**src/rtl/mem_access_ctrl.sv**
```systemverilog
// mem_access_ctrl: initiator-side sequencer for the 8-bit memory port.
// Accepts single writes and 1-4 beat incrementing read bursts on a
// valid/ready request channel. It waits READ_LATENCY cycles per read beat
// and returns data on a valid/ready response channel.
// Optional feature macro: MEM_ACCESS_BOUNDS_EN (rejects requests whose last
// address exceeds ADDR_LIMIT with a single rsp_err response).
module mem_access_ctrl #(
  parameter int unsigned READ_LATENCY = 1,
  parameter logic [7:0]  ADDR_LIMIT   = 8'hFF
) (
  input  logic       clk,
  input  logic       reset,
  input  logic       req_valid,
  output logic       req_ready,
  input  logic       req_write,
  input  logic [7:0] req_addr,
  input  logic [1:0] req_len,
  input  logic [7:0] req_wdata,
  output logic       rsp_valid,
  input  logic       rsp_ready,
  output logic [7:0] rsp_data,
  output logic       rsp_last,
  output logic       rsp_err,
  output logic [7:0] mem_address,
  output logic [7:0] mem_data_in,
  output logic       mem_write_enable,
  input  logic [7:0] mem_data_out,
  output logic       busy
);

  localparam int unsigned AW = 8;
  localparam int unsigned DW = 8;
  localparam int unsigned BW = 3;
  localparam int unsigned LW = 3;

  localparam logic [1:0] IDLE  = 2'd0;
  localparam logic [1:0] ISSUE = 2'd1;
  localparam logic [1:0] WAIT  = 2'd2;
  localparam logic [1:0] RESP  = 2'd3;

  logic [1:0]    state;
  logic [1:0]    state_nxt;
  logic          wr_q;
  logic [AW-1:0] addr_q;
  logic [DW-1:0] wdata_q;
  logic [BW-1:0] beats_q;
  logic [LW-1:0] lat_cnt;

  logic          accept_c;
  logic          rsp_fire_c;
  logic          bounds_err_c;
  logic [BW-1:0] req_beats_c;

  assign req_ready   = (state == IDLE) && !reset;
  assign accept_c    = req_valid && req_ready;
  assign rsp_fire_c  = rsp_valid && rsp_ready;
  assign req_beats_c = req_write ? BW'(1) : (BW'(req_len) + BW'(1));
  assign busy        = (state != IDLE);

`ifdef MEM_ACCESS_BOUNDS_EN
  logic [AW:0] req_end_c;

  // Last address touched by the request, computed without wrap
  assign req_end_c    = {1'b0, req_addr} + (AW+1)'(req_beats_c) - (AW+1)'(1);
  assign bounds_err_c = (req_end_c > {1'b0, ADDR_LIMIT});

  // Error flag is latched once per accepted request and held through RESP
  always_ff @(posedge clk or posedge reset) begin
    if (reset) begin
      rsp_err <= 1'b0;
    end else if (accept_c) begin
      rsp_err <= bounds_err_c;
    end
  end
`else
  logic unused_limit;

  assign bounds_err_c = 1'b0;
  assign rsp_err      = 1'b0;
  assign unused_limit = ^ADDR_LIMIT;
`endif

  // State register
  always_ff @(posedge clk or posedge reset) begin
    if (reset) begin
      state <= IDLE;
    end else begin
      state <= state_nxt;
    end
  end

  // Next-state logic
  always_comb begin
    state_nxt = state;
    case (state)
      IDLE: begin
        if (accept_c) begin
          state_nxt = bounds_err_c ? RESP : ISSUE;
        end
      end
      ISSUE: begin
        state_nxt = wr_q ? RESP : WAIT;
      end
      WAIT: begin
        if (lat_cnt == LW'(1)) begin
          state_nxt = RESP;
        end
      end
      RESP: begin
        if (rsp_fire_c) begin
          state_nxt = (beats_q > BW'(1)) ? ISSUE : IDLE;
        end
      end
      default: state_nxt = IDLE;
    endcase
  end

  // Datapath: memory port is loaded on entry to ISSUE so it is valid during ISSUE
  always_ff @(posedge clk or posedge reset) begin
    if (reset) begin
      wr_q             <= 1'b0;
      addr_q           <= '0;
      wdata_q          <= '0;
      beats_q          <= '0;
      lat_cnt          <= '0;
      rsp_valid        <= 1'b0;
      rsp_data         <= '0;
      rsp_last         <= 1'b0;
      mem_address      <= '0;
      mem_data_in      <= '0;
      mem_write_enable <= 1'b0;
    end else begin
      mem_write_enable <= 1'b0;
      rsp_valid        <= (state_nxt == RESP);
      case (state)
        IDLE: begin
          if (accept_c) begin
            wr_q    <= req_write;
            addr_q  <= req_addr;
            wdata_q <= req_wdata;
            beats_q <= req_beats_c;
            if (bounds_err_c) begin
              beats_q  <= BW'(1);
              rsp_data <= '0;
              rsp_last <= 1'b1;
            end else begin
              mem_address      <= req_addr;
              mem_data_in      <= req_wdata;
              mem_write_enable <= req_write;
            end
          end
        end
        ISSUE: begin
          if (wr_q) begin
            rsp_data <= wdata_q;
            rsp_last <= 1'b1;
          end else begin
            lat_cnt <= LW'(READ_LATENCY);
          end
        end
        WAIT: begin
          lat_cnt <= lat_cnt - LW'(1);
          if (lat_cnt == LW'(1)) begin
            rsp_data <= mem_data_out;
            rsp_last <= (beats_q == BW'(1));
          end
        end
        RESP: begin
          if (rsp_fire_c) begin
            beats_q <= beats_q - BW'(1);
            if (beats_q > BW'(1)) begin
              addr_q      <= addr_q + AW'(1);
              mem_address <= addr_q + AW'(1);
              mem_data_in <= wdata_q;
            end
          end
        end
        default: ;
      endcase
    end
  end

endmodule

```
**config.mk**
```make
export PLATFORM = asap7
export DESIGN_NAME = mem_access_ctrl
export DESIGN_NICKNAME = d
export VERILOG_FILES = /design/src/rtl/mem_access_ctrl.sv
export SDC_FILE = /design/constraint.sdc
export NUM_CORES = 1
export LEC_CHECK = 0
export ABC_AREA = 1
export BUFFER_PORTS_ARGS = -buffer_cell BUFx2_ASAP7_75t_R
export CORE_ASPECT_RATIO = 1.1
export CORE_MARGIN = 1
export CORE_UTILIZATION = 40
export CORNER = TC
export CTS_CLUSTER_DIAMETER = 5
export DETAILED_ROUTE_END_ITERATION = 7
export GPL_TIMING_DRIVEN = 0
export PLACE_DENSITY = 0.67
export SYNTH_ARGS = -nofsm -noshare
export SYNTH_HDL_FRONTEND = slang
export SYNTH_SLANG_ARGS = --single-unit
```
**constraint.sdc**
```tcl
# times in ps, capacitances in fF
create_clock -name clk -period 320 [get_ports clk]
set_input_delay 16 -clock clk [delete_from_list [all_inputs] [get_ports clk]]
set_output_delay 16 -clock clk [all_outputs]
set_load 2 [all_outputs]
```
==> out/summary.txt, run 1 <==
CLOCK NETWORK
----------------------------------------------------------------------------------------------------
Post-CTS repair timing setup buffer count .............................................            0
Clock-pin slew reported for the worst setup and hold paths after clock tree synthesis .        40 ps
Clock latency of the later-clocked register in the worst-skew pair ....................        56 ps
Worst-case clock buffer depth .........................................................            2
Clock root buffer ..................................................................... BUFx2_ASAP7_75t_R
Clock tree from TritonCTS .............................................................        built
Count of instances resized after the clock tree is built ..............................            0
TritonCTS buffer count ................................................................            5
CTS H-tree lvls .......................................................................            2
Clock sinks ...........................................................................           44

YOSYS
----------------------------------------------------------------------------------------------------
Main combinational cell family by area after synthesis ................................ simple AND/OR/NAND/NOR gates
Post-synthesis sequential area ratio ..................................................       0.4497
Gate Count Post-Synth .................................................................          279
Simple-gate portion of the synthesized area ...........................................       0.2288
Post-synthesis share of cell area spent on xor and xnor gates .........................      0.02594
Mean instance size in the synthesized netlist ......................................... 0.1329 sq um
Yosys warnings ........................................................................            1
Syn Std Cell Area .....................................................................  37.09 sq um
Flop and latch count out of synthesis .................................................           44
Compound-gate portion of the synthesized area .........................................       0.2087
Synth cell types ......................................................................           29
Synthesized-area fraction occupied by adder cells .....................................            0

FINAL LAYOUT
----------------------------------------------------------------------------------------------------
Ratio of cells with drive above 1 in the final layout .................................       0.3474
Leading cell types in the layout, fill and taps excluded .............................. BUFx2_ASAP7_75t_R, NOR2x1_ASAP7_75t_R, AO21x1_ASAP7_75t_R
Total area of multi-input combinational cells .........................................  17.19 sq um
Number of diodes added for antenna fixing .............................................            0
Number of fillers in the final layout .................................................          518
Number of standard cells in the final layout excluding fillers ........................          500
Most common cell after layout, fill and taps aside .................................... BUFx2_ASAP7_75t_R
Growth of design area from synthesis to finish ........................................       32.03%
Number of nets in the layout ..........................................................          457
Area used by sequential logic in the layout ...........................................  16.68 sq um

PWR
----------------------------------------------------------------------------------------------------
Pwr Density ........................................................................... 20280 nW/um^2
Leakage Power .........................................................................   0.03181 uW
VDD IR max ............................................................................   0.004027 V

TIMING
----------------------------------------------------------------------------------------------------
Slew at the pin closest to its max-slew limit .........................................     88.10 ps
Final period util .....................................................................       0.9479
Final count of hold timing violations .................................................            0
Final critical-path required period ...................................................     303.3 ps
Setup tns final .......................................................................         0 ps
Headroom to the max-slew limit ........................................................       0.7247
Maximum achievable frequency ..........................................................     3297 MHz
Number of setup violations in the final report ........................................            0
Worst clock skew on the final layout ..................................................     6.665 ps
Max-slew violation count ..............................................................            0
Tightest hold margin ..................................................................     6.364 ps
Unrepaired setup endpoints after global routing .......................................        false

PLACEMENT
----------------------------------------------------------------------------------------------------
Number of placed cells counting well taps .............................................          456
HPWL after DPL ........................................................................     581.6 um
# port buffers ........................................................................           59
Placer Congestion .....................................................................       0.5388

GLOBAL ROUTING
----------------------------------------------------------------------------------------------------
Global-route wire length before repair ................................................      1253 um
Overflow left after global routing ....................................................            0
Combined global-route utilization of all metal layers .................................      0.07105
Largest net degree at the start of global routing .....................................           27
Via count of the first global-routing pass ............................................         2761

DRT
----------------------------------------------------------------------------------------------------
Count of antenna-violating nets left after detailed routing ...........................            0
Final routed wire length divided by cell count ........................................     1.494 um
Initial DRC Count .....................................................................           22
Vias ..................................................................................         2728
DR pass1 iterations ...................................................................            3
Final routed DRC violation total ......................................................            0
Vias per cell .........................................................................        5.456
Wire length reported by the detailed router ...........................................       747 um

DIE
----------------------------------------------------------------------------------------------------
Initial cell density of the core ......................................................       0.4068
Placeable core area ...................................................................  91.17 sq um
Die area ..............................................................................  135.3 sq um
Floorplan die height ..................................................................     12.10 um
Number of top-level pins ..............................................................           61
Rows ..................................................................................           37
Die X-Extent ..........................................................................     11.18 um

WORST SETUP PATH
----------------------------------------------------------------------------------------------------
Critical setup path kind ..............................................................      reg2reg
Required time at the endpoint of the critical path ....................................       357 ps
Signal arrival time at the worst endpoint .............................................       341 ps
Kind of end point of the critical path ................................................         flop
Crit start category ...................................................................         flop
CP Max Fanout .........................................................................           10

STATUS
----------------------------------------------------------------------------------------------------
Outcome ............................................................................... finished, final reports clean

HOLD PATH
----------------------------------------------------------------------------------------------------
Worst min-delay path class ............................................................       in2reg

JOB
----------------------------------------------------------------------------------------------------
Max-cap check violation count .........................................................            0

[flip-flops by register name, indices dropped and copies added, names as in the netlist]
| register | flops |
|---|---|
| mem_data_in | 8 |
| rsp_valid | 1 |
| beats_q | 3 |
| addr_q | 8 |
| state | 2 |
| mem_write_enable | 1 |
| wr_q | 1 |
| rsp_last | 1 |
| rsp_data | 8 |
| lat_cnt | 3 |
| wdata_q | 8 |
[layout make-up]
cell class,count,area share
clock buffers,5,0.007443
multi-input cells,177,0.3510
tie cells,45,0.04019
flip-flops and latches,44,0.3406
plain buffers,13,0.02441
well taps,74,0.04406
inverters,43,0.03989
repair buffers,97,0.1494
clock inverters,2,0.002977
[path summary, 6_finish.rpt]
path | slack (ps) | depth (start not counted) | end | start
worst max-delay path | 17 | 7 | addr_q[4]$_DFFE_PP0P_ | state[0]$_DFF_PP0_
worst min-delay path | 6 | 4 | state[0]$_DFF_PP0_ | req_valid
worst max register to register | 17 | 7 | addr_q[4]$_DFFE_PP0P_ | state[0]$_DFF_PP0_
worst min register to register | 60 | 1 | lat_cnt[1]$_DFFE_PP0P_ | lat_cnt[1]$_DFFE_PP0P_
max in group asynchronous | 235 | 5 | rsp_data[6]$_DFFE_PP0P_ | reset
min in group asynchronous | 10 | 4 | mem_write_enable$_DFF_PP0_ | reset
[cells by family after synthesis]
family	count (synthesis)
other	2
and+or+nand+nor	91
AOI/OAI and AO/OA	80
xor gates and xnor gates	6
DFF	44
buffers and inverters	56
[power breakdown]
part / switching [uW] / internal, uW / total (uW)
combinational: 299 / 275 / 573
sequential: 76.5 / 273 / 349
clock: 51.8 / 18.7 / 70.4
[per-layer routing]
metal  wire length [um]  track usage
M2                  289       0.1546
M3                  367       0.1478
M4                   59      0.02075
M5                   30      0.02335
M6                    0            0
M7                    0            0
[critical path, stage by stage, from the launching register on]
cell and delay [ps]:
DFFASRHQNx1_ASAP7_75t_R 88, NOR2x1_ASAP7_75t_R 40, INVx2_ASAP7_75t_R 38, NOR2x1_ASAP7_75t_R 20, AOI21x1_ASAP7_75t_R 28, BUFx4f_ASAP7_75t_R 35
NOR2x1_ASAP7_75t_R 17, AOI21x1_ASAP7_75t_R 15
[repair_timing]
action	CTS	global route
hold buffers	37	0
hold endpoints to repair	50	0
setup endpoints to repair	0	0
[stage by stage]
step	util	setup WS [ps]	total power, uW	cell area (sq um)
3_5_place_dp	0.5020	23.63	922.5	45.77
3_3_place_gp	0.4983	24.52	915.0	45.43
5_1_grt	0.5372	5.024	1036	48.97
6_report	0.5372	16.67	993.1	48.97
2_1_floorplan	-	53.36	809.4	38.97
4_1_cts	0.5372	17.43	996.9	48.97
[Yosys cell counts]
master | number | area share
BUFx3_ASAP7_75t_R | 1 | 0.0024
NOR3x1_ASAP7_75t_R | 2 | 0.0086
AO21x2_ASAP7_75t_R | 3 | 0.0083
OAI21x1_ASAP7_75t_R | 9 | 0.028
NOR2x1_ASAP7_75t_R | 60 | 0.14
TIELOx1_ASAP7_75t_R | 1 | 0.0012
AOI21x1_ASAP7_75t_R | 8 | 0.025
AO32x1_ASAP7_75t_R | 1 | 0.0031
INVx1_ASAP7_75t_R | 39 | 0.046
OA21x2_ASAP7_75t_R | 4 | 0.011
TIEHIx1_ASAP7_75t_R | 1 | 0.0012
BUFx2_ASAP7_75t_R | 8 | 0.016
INVx2_ASAP7_75t_R | 4 | 0.0063
AOI22x1_ASAP7_75t_R | 1 | 0.0039
OAI22x1_ASAP7_75t_R | 1 | 0.0039
BUFx4f_ASAP7_75t_R | 2 | 0.0063
DFFASRHQNx1_ASAP7_75t_R | 44 | 0.45
AND2x2_ASAP7_75t_R | 9 | 0.021
AND2x4_ASAP7_75t_R | 1 | 0.0039
AND3x1_ASAP7_75t_R | 2 | 0.0047
NAND2x1_ASAP7_75t_R | 11 | 0.026
XNOR2x2_ASAP7_75t_R | 1 | 0.0043
BUFx6f_ASAP7_75t_R | 2 | 0.0079
XOR2x2_ASAP7_75t_R | 5 | 0.022
AO21x1_ASAP7_75t_R | 53 | 0.13
OR3x1_ASAP7_75t_R | 1 | 0.0024
NAND2x2_ASAP7_75t_R | 2 | 0.0079
NOR2x2_ASAP7_75t_R | 1 | 0.0039
NAND3x1_ASAP7_75t_R | 2 | 0.0086
Note: power is estimated with default switching activity, not from simulation.
==> run 2: changes to the inputs <==
Settings changed: CORE_ASPECT_RATIO 1.1 to 0.6, SLEW_MARGIN from default to 20.
==> out/summary.txt, run 2 (same netlist as run 1, synthesis figures left out) <==
TIMING
----------------------------------------------------------------------------------------------------
Tightest hold margin ..................................................................     9.408 ps   was 6.364 ps
Number of setup violations in the final report ........................................            0   unchanged
Final count of hold timing violations .................................................            0   unchanged
Post-layout worst setup margin ........................................................     32.35 ps   was 16.67 ps
Slew at the pin closest to its max-slew limit .........................................     115.7 ps   was 88.10 ps
Final period util .....................................................................       0.8989   was 0.9479
Setup tns final .......................................................................         0 ps   unchanged
Final critical-path required period ...................................................     287.6 ps   was 303.3 ps
Maximum achievable frequency ..........................................................     3477 MHz   was 3297 MHz
Max-slew violation count ..............................................................            0   unchanged
Worst clock skew on the final layout ..................................................     3.337 ps   was 6.665 ps
Headroom to the max-slew limit ........................................................       0.6385   was 0.7247
Unrepaired setup endpoints after global routing .......................................        false   unchanged

DIE
----------------------------------------------------------------------------------------------------
Placeable core area ...................................................................  90.15 sq um   was 91.17 sq um
Floorplan die height ..................................................................     9.459 um   was 12.10 um
Die area ..............................................................................  136.5 sq um   was 135.3 sq um
Die X-Extent ..........................................................................     14.43 um   was 11.18 um
Number of top-level pins ..............................................................           61   unchanged
Initial cell density of the core ......................................................       0.4115   was 0.4068
Rows ..................................................................................           27   was 37

DRT
----------------------------------------------------------------------------------------------------
Final routed wire length divided by cell count ........................................     1.580 um   was 1.494 um
Wire length reported by the detailed router ...........................................       760 um   was 747 um
Count of antenna-violating nets left after detailed routing ...........................            0   unchanged
Vias per cell .........................................................................        5.979   was 5.456
Final routed DRC violation total ......................................................            0   unchanged
Vias ..................................................................................         2876   was 2728
DR pass1 iterations ...................................................................            2   was 3
Initial DRC Count .....................................................................           46   was 22

FINAL LAYOUT
----------------------------------------------------------------------------------------------------
Number of diodes added for antenna fixing .............................................            0   unchanged
Number of fillers in the final layout .................................................          520   was 518
Leading cell types in the layout, fill and taps excluded .............................. BUFx2_ASAP7_75t_R, NOR2x1_ASAP7_75t_R, AO21x1_ASAP7_75t_R   unchanged
Finished layout cell area .............................................................  48.92 sq um   was 48.97 sq um
Number of nets in the layout ..........................................................          457   unchanged
Most common cell after layout, fill and taps aside .................................... BUFx2_ASAP7_75t_R   unchanged
Growth of design area from synthesis to finish ........................................       31.88%   was 32.03%
Ratio of cells with drive above 1 in the final layout .................................       0.3489   was 0.3474

WORST SETUP PATH
----------------------------------------------------------------------------------------------------
Kind of end point of the critical path ................................................         flop   unchanged
Critical setup path kind ..............................................................      reg2reg   unchanged
FF-to-FF setup slack ..................................................................        32 ps   was 17 ps
Crit start category ...................................................................         flop   unchanged
Signal arrival time at the worst endpoint .............................................       329 ps   was 341 ps
Number of cell instances on the worst register-to-register path .......................            6   was 7
FF-to-FF Start ........................................................................ state[0]$_DFF_PP0_   unchanged
Required time at the endpoint of the critical path ....................................       362 ps   was 357 ps
CP Max Fanout .........................................................................           10   unchanged
FF-to-FF End .......................................................................... addr_q[0]$_DFFE_PP0P_   was addr_q[4]$_DFFE_PP0P_

PWR
----------------------------------------------------------------------------------------------------
VDD IR max ............................................................................   0.004132 V   was 0.004027 V
Pwr Density ........................................................................... 21210 nW/um^2   was 20280 nW/um^2
Leakage Power .........................................................................   0.03266 uW   was 0.03181 uW
Final Power ...........................................................................      1038 uW   was 993.1 uW

PLACEMENT
----------------------------------------------------------------------------------------------------
Cell area after placement .............................................................  45.13 sq um   was 45.77 sq um
Worst setup slack after placement .....................................................     30.70 ps   was 23.63 ps
Placer Congestion .....................................................................       0.5483   was 0.5388
# port buffers ........................................................................           59   unchanged
HPWL after DPL ........................................................................     577.8 um   was 581.6 um

CLOCK NETWORK
----------------------------------------------------------------------------------------------------
CTS H-tree lvls .......................................................................            2   unchanged
Count of instances resized after the clock tree is built ..............................            0   unchanged
Worst-case clock buffer depth .........................................................            2   unchanged
Clock-pin slew reported for the worst setup and hold paths after clock tree synthesis .        25 ps   was 40 ps
TritonCTS buffer count ................................................................            5   unchanged
Clock root buffer ..................................................................... BUFx4_ASAP7_75t_R   was BUFx2_ASAP7_75t_R
Clock latency of the later-clocked register in the worst-skew pair ....................        57 ps   was 56 ps
Clock sinks ...........................................................................           44   unchanged
Clock tree from TritonCTS .............................................................        built   unchanged

GLOBAL ROUTING
----------------------------------------------------------------------------------------------------
Largest net degree at the start of global routing .....................................           24   was 27
Overflow left after global routing ....................................................            0   unchanged
Via count of the first global-routing pass ............................................         2794   was 2761
Combined global-route utilization of all metal layers .................................      0.07201   was 0.07105
Global-route wire length before repair ................................................      1255 um   was 1253 um

HOLD PATH
----------------------------------------------------------------------------------------------------
Hold Path End ......................................................................... addr_q[1]$_DFFE_PP0P_   was state[0]$_DFF_PP0_
Cell depth of the worst min-delay path ................................................            4   unchanged
Start point of the worst hold path ....................................................  req_addr[1]   was req_valid
Worst min-delay path class ............................................................       in2reg   unchanged

STATUS
----------------------------------------------------------------------------------------------------
Outcome ............................................................................... finished, final reports clean   unchanged

JOB
----------------------------------------------------------------------------------------------------
Max-cap check violation count .........................................................            0   unchanged

[run 2: cell count changes in the layout (fill, tap and decap cells not counted), sizes merged]
| cell | before | now |
|---|---|---|
| BUF | 115 | 118 |
| INV | 45 | 43 |
[run 2: metal layers]
layer	track usage	vias to the layer above	wire length (um)
M1	-	1118	-
M2	0.1697	1577	335
M3	0.1313	147	330
M4	0.02912	34	67
M5	0.02292	0	28
M6	0	0	0
M7	0	-	0
[run 2: area by class of cell]
cell class | instances | area, sq um | share of cell area
clock buffers | 8 | 1.094 | 0.02235
tie cells | 45 | 1.968 | 0.04024
plain buffers | 13 | 1.196 | 0.02444
well taps | 54 | 1.575 | 0.03219
multi-input cells | 177 | 17.19 | 0.3514
flip-flops and latches | 44 | 16.68 | 0.3410
repair buffers | 97 | 7.261 | 0.1484
inverters | 43 | 1.954 | 0.03994
[run 2: report_power, final]
group	switching [uW]	internal [uW]
clock network	53.6	64.8
registers	74.5	274
logic	297	274
total	425	613
[run 2: worst max-delay path by stage]
stage / slack, ps / startpoint / cells past startpoint / endpoint
final: 32 / state[0]$_DFF_PP0_ / 6 / addr_q[0]$_DFFE_PP0P_
after global routing: 19 / state[0]$_DFF_PP0_ / 6 / addr_q[0]$_DFFE_PP0P_
after CTS: 31 / state[0]$_DFF_PP0_ / 6 / addr_q[0]$_DFFE_PP0P_
after detailed placement: 31 / state[0]$_DFF_PP0_ / 7 / addr_q[5]$_DFFE_PP0P_
after global placement: 32 / state[0]$_DFF_PP0_ / 7 / addr_q[5]$_DFFE_PP0P_
after floorplan: 53 / state[0]$_DFF_PP0_ / 7 / addr_q[4]$_DFFE_PP0P_
[run 2: critical path: stages, from the launching register on]
cell and delay [ps]:
DFFASRHQNx1_ASAP7_75t_R 83, NOR2x1_ASAP7_75t_R 38, INVx2_ASAP7_75t_R 35, NOR2x1_ASAP7_75t_R 20, AOI21x1_ASAP7_75t_R 27, BUFx2_ASAP7_75t_R 40, AO21x2_ASAP7_75t_R 26
[run 2: timing repair]
item | 4_1_cts | 5_1_grt
hold buffers | 36 | 1
setup buffers | 0 | 0
hold endpoints to repair | 53 | 1
[run 2: metrics by stage]
stage,utilization,std cells
3_3_place_gp,0.4975,435
4_1_cts,0.5418,480
2_1_floorplan,-,322
6_report,0.5426,481
3_5_place_dp,0.5006,436
5_1_grt,0.5426,481
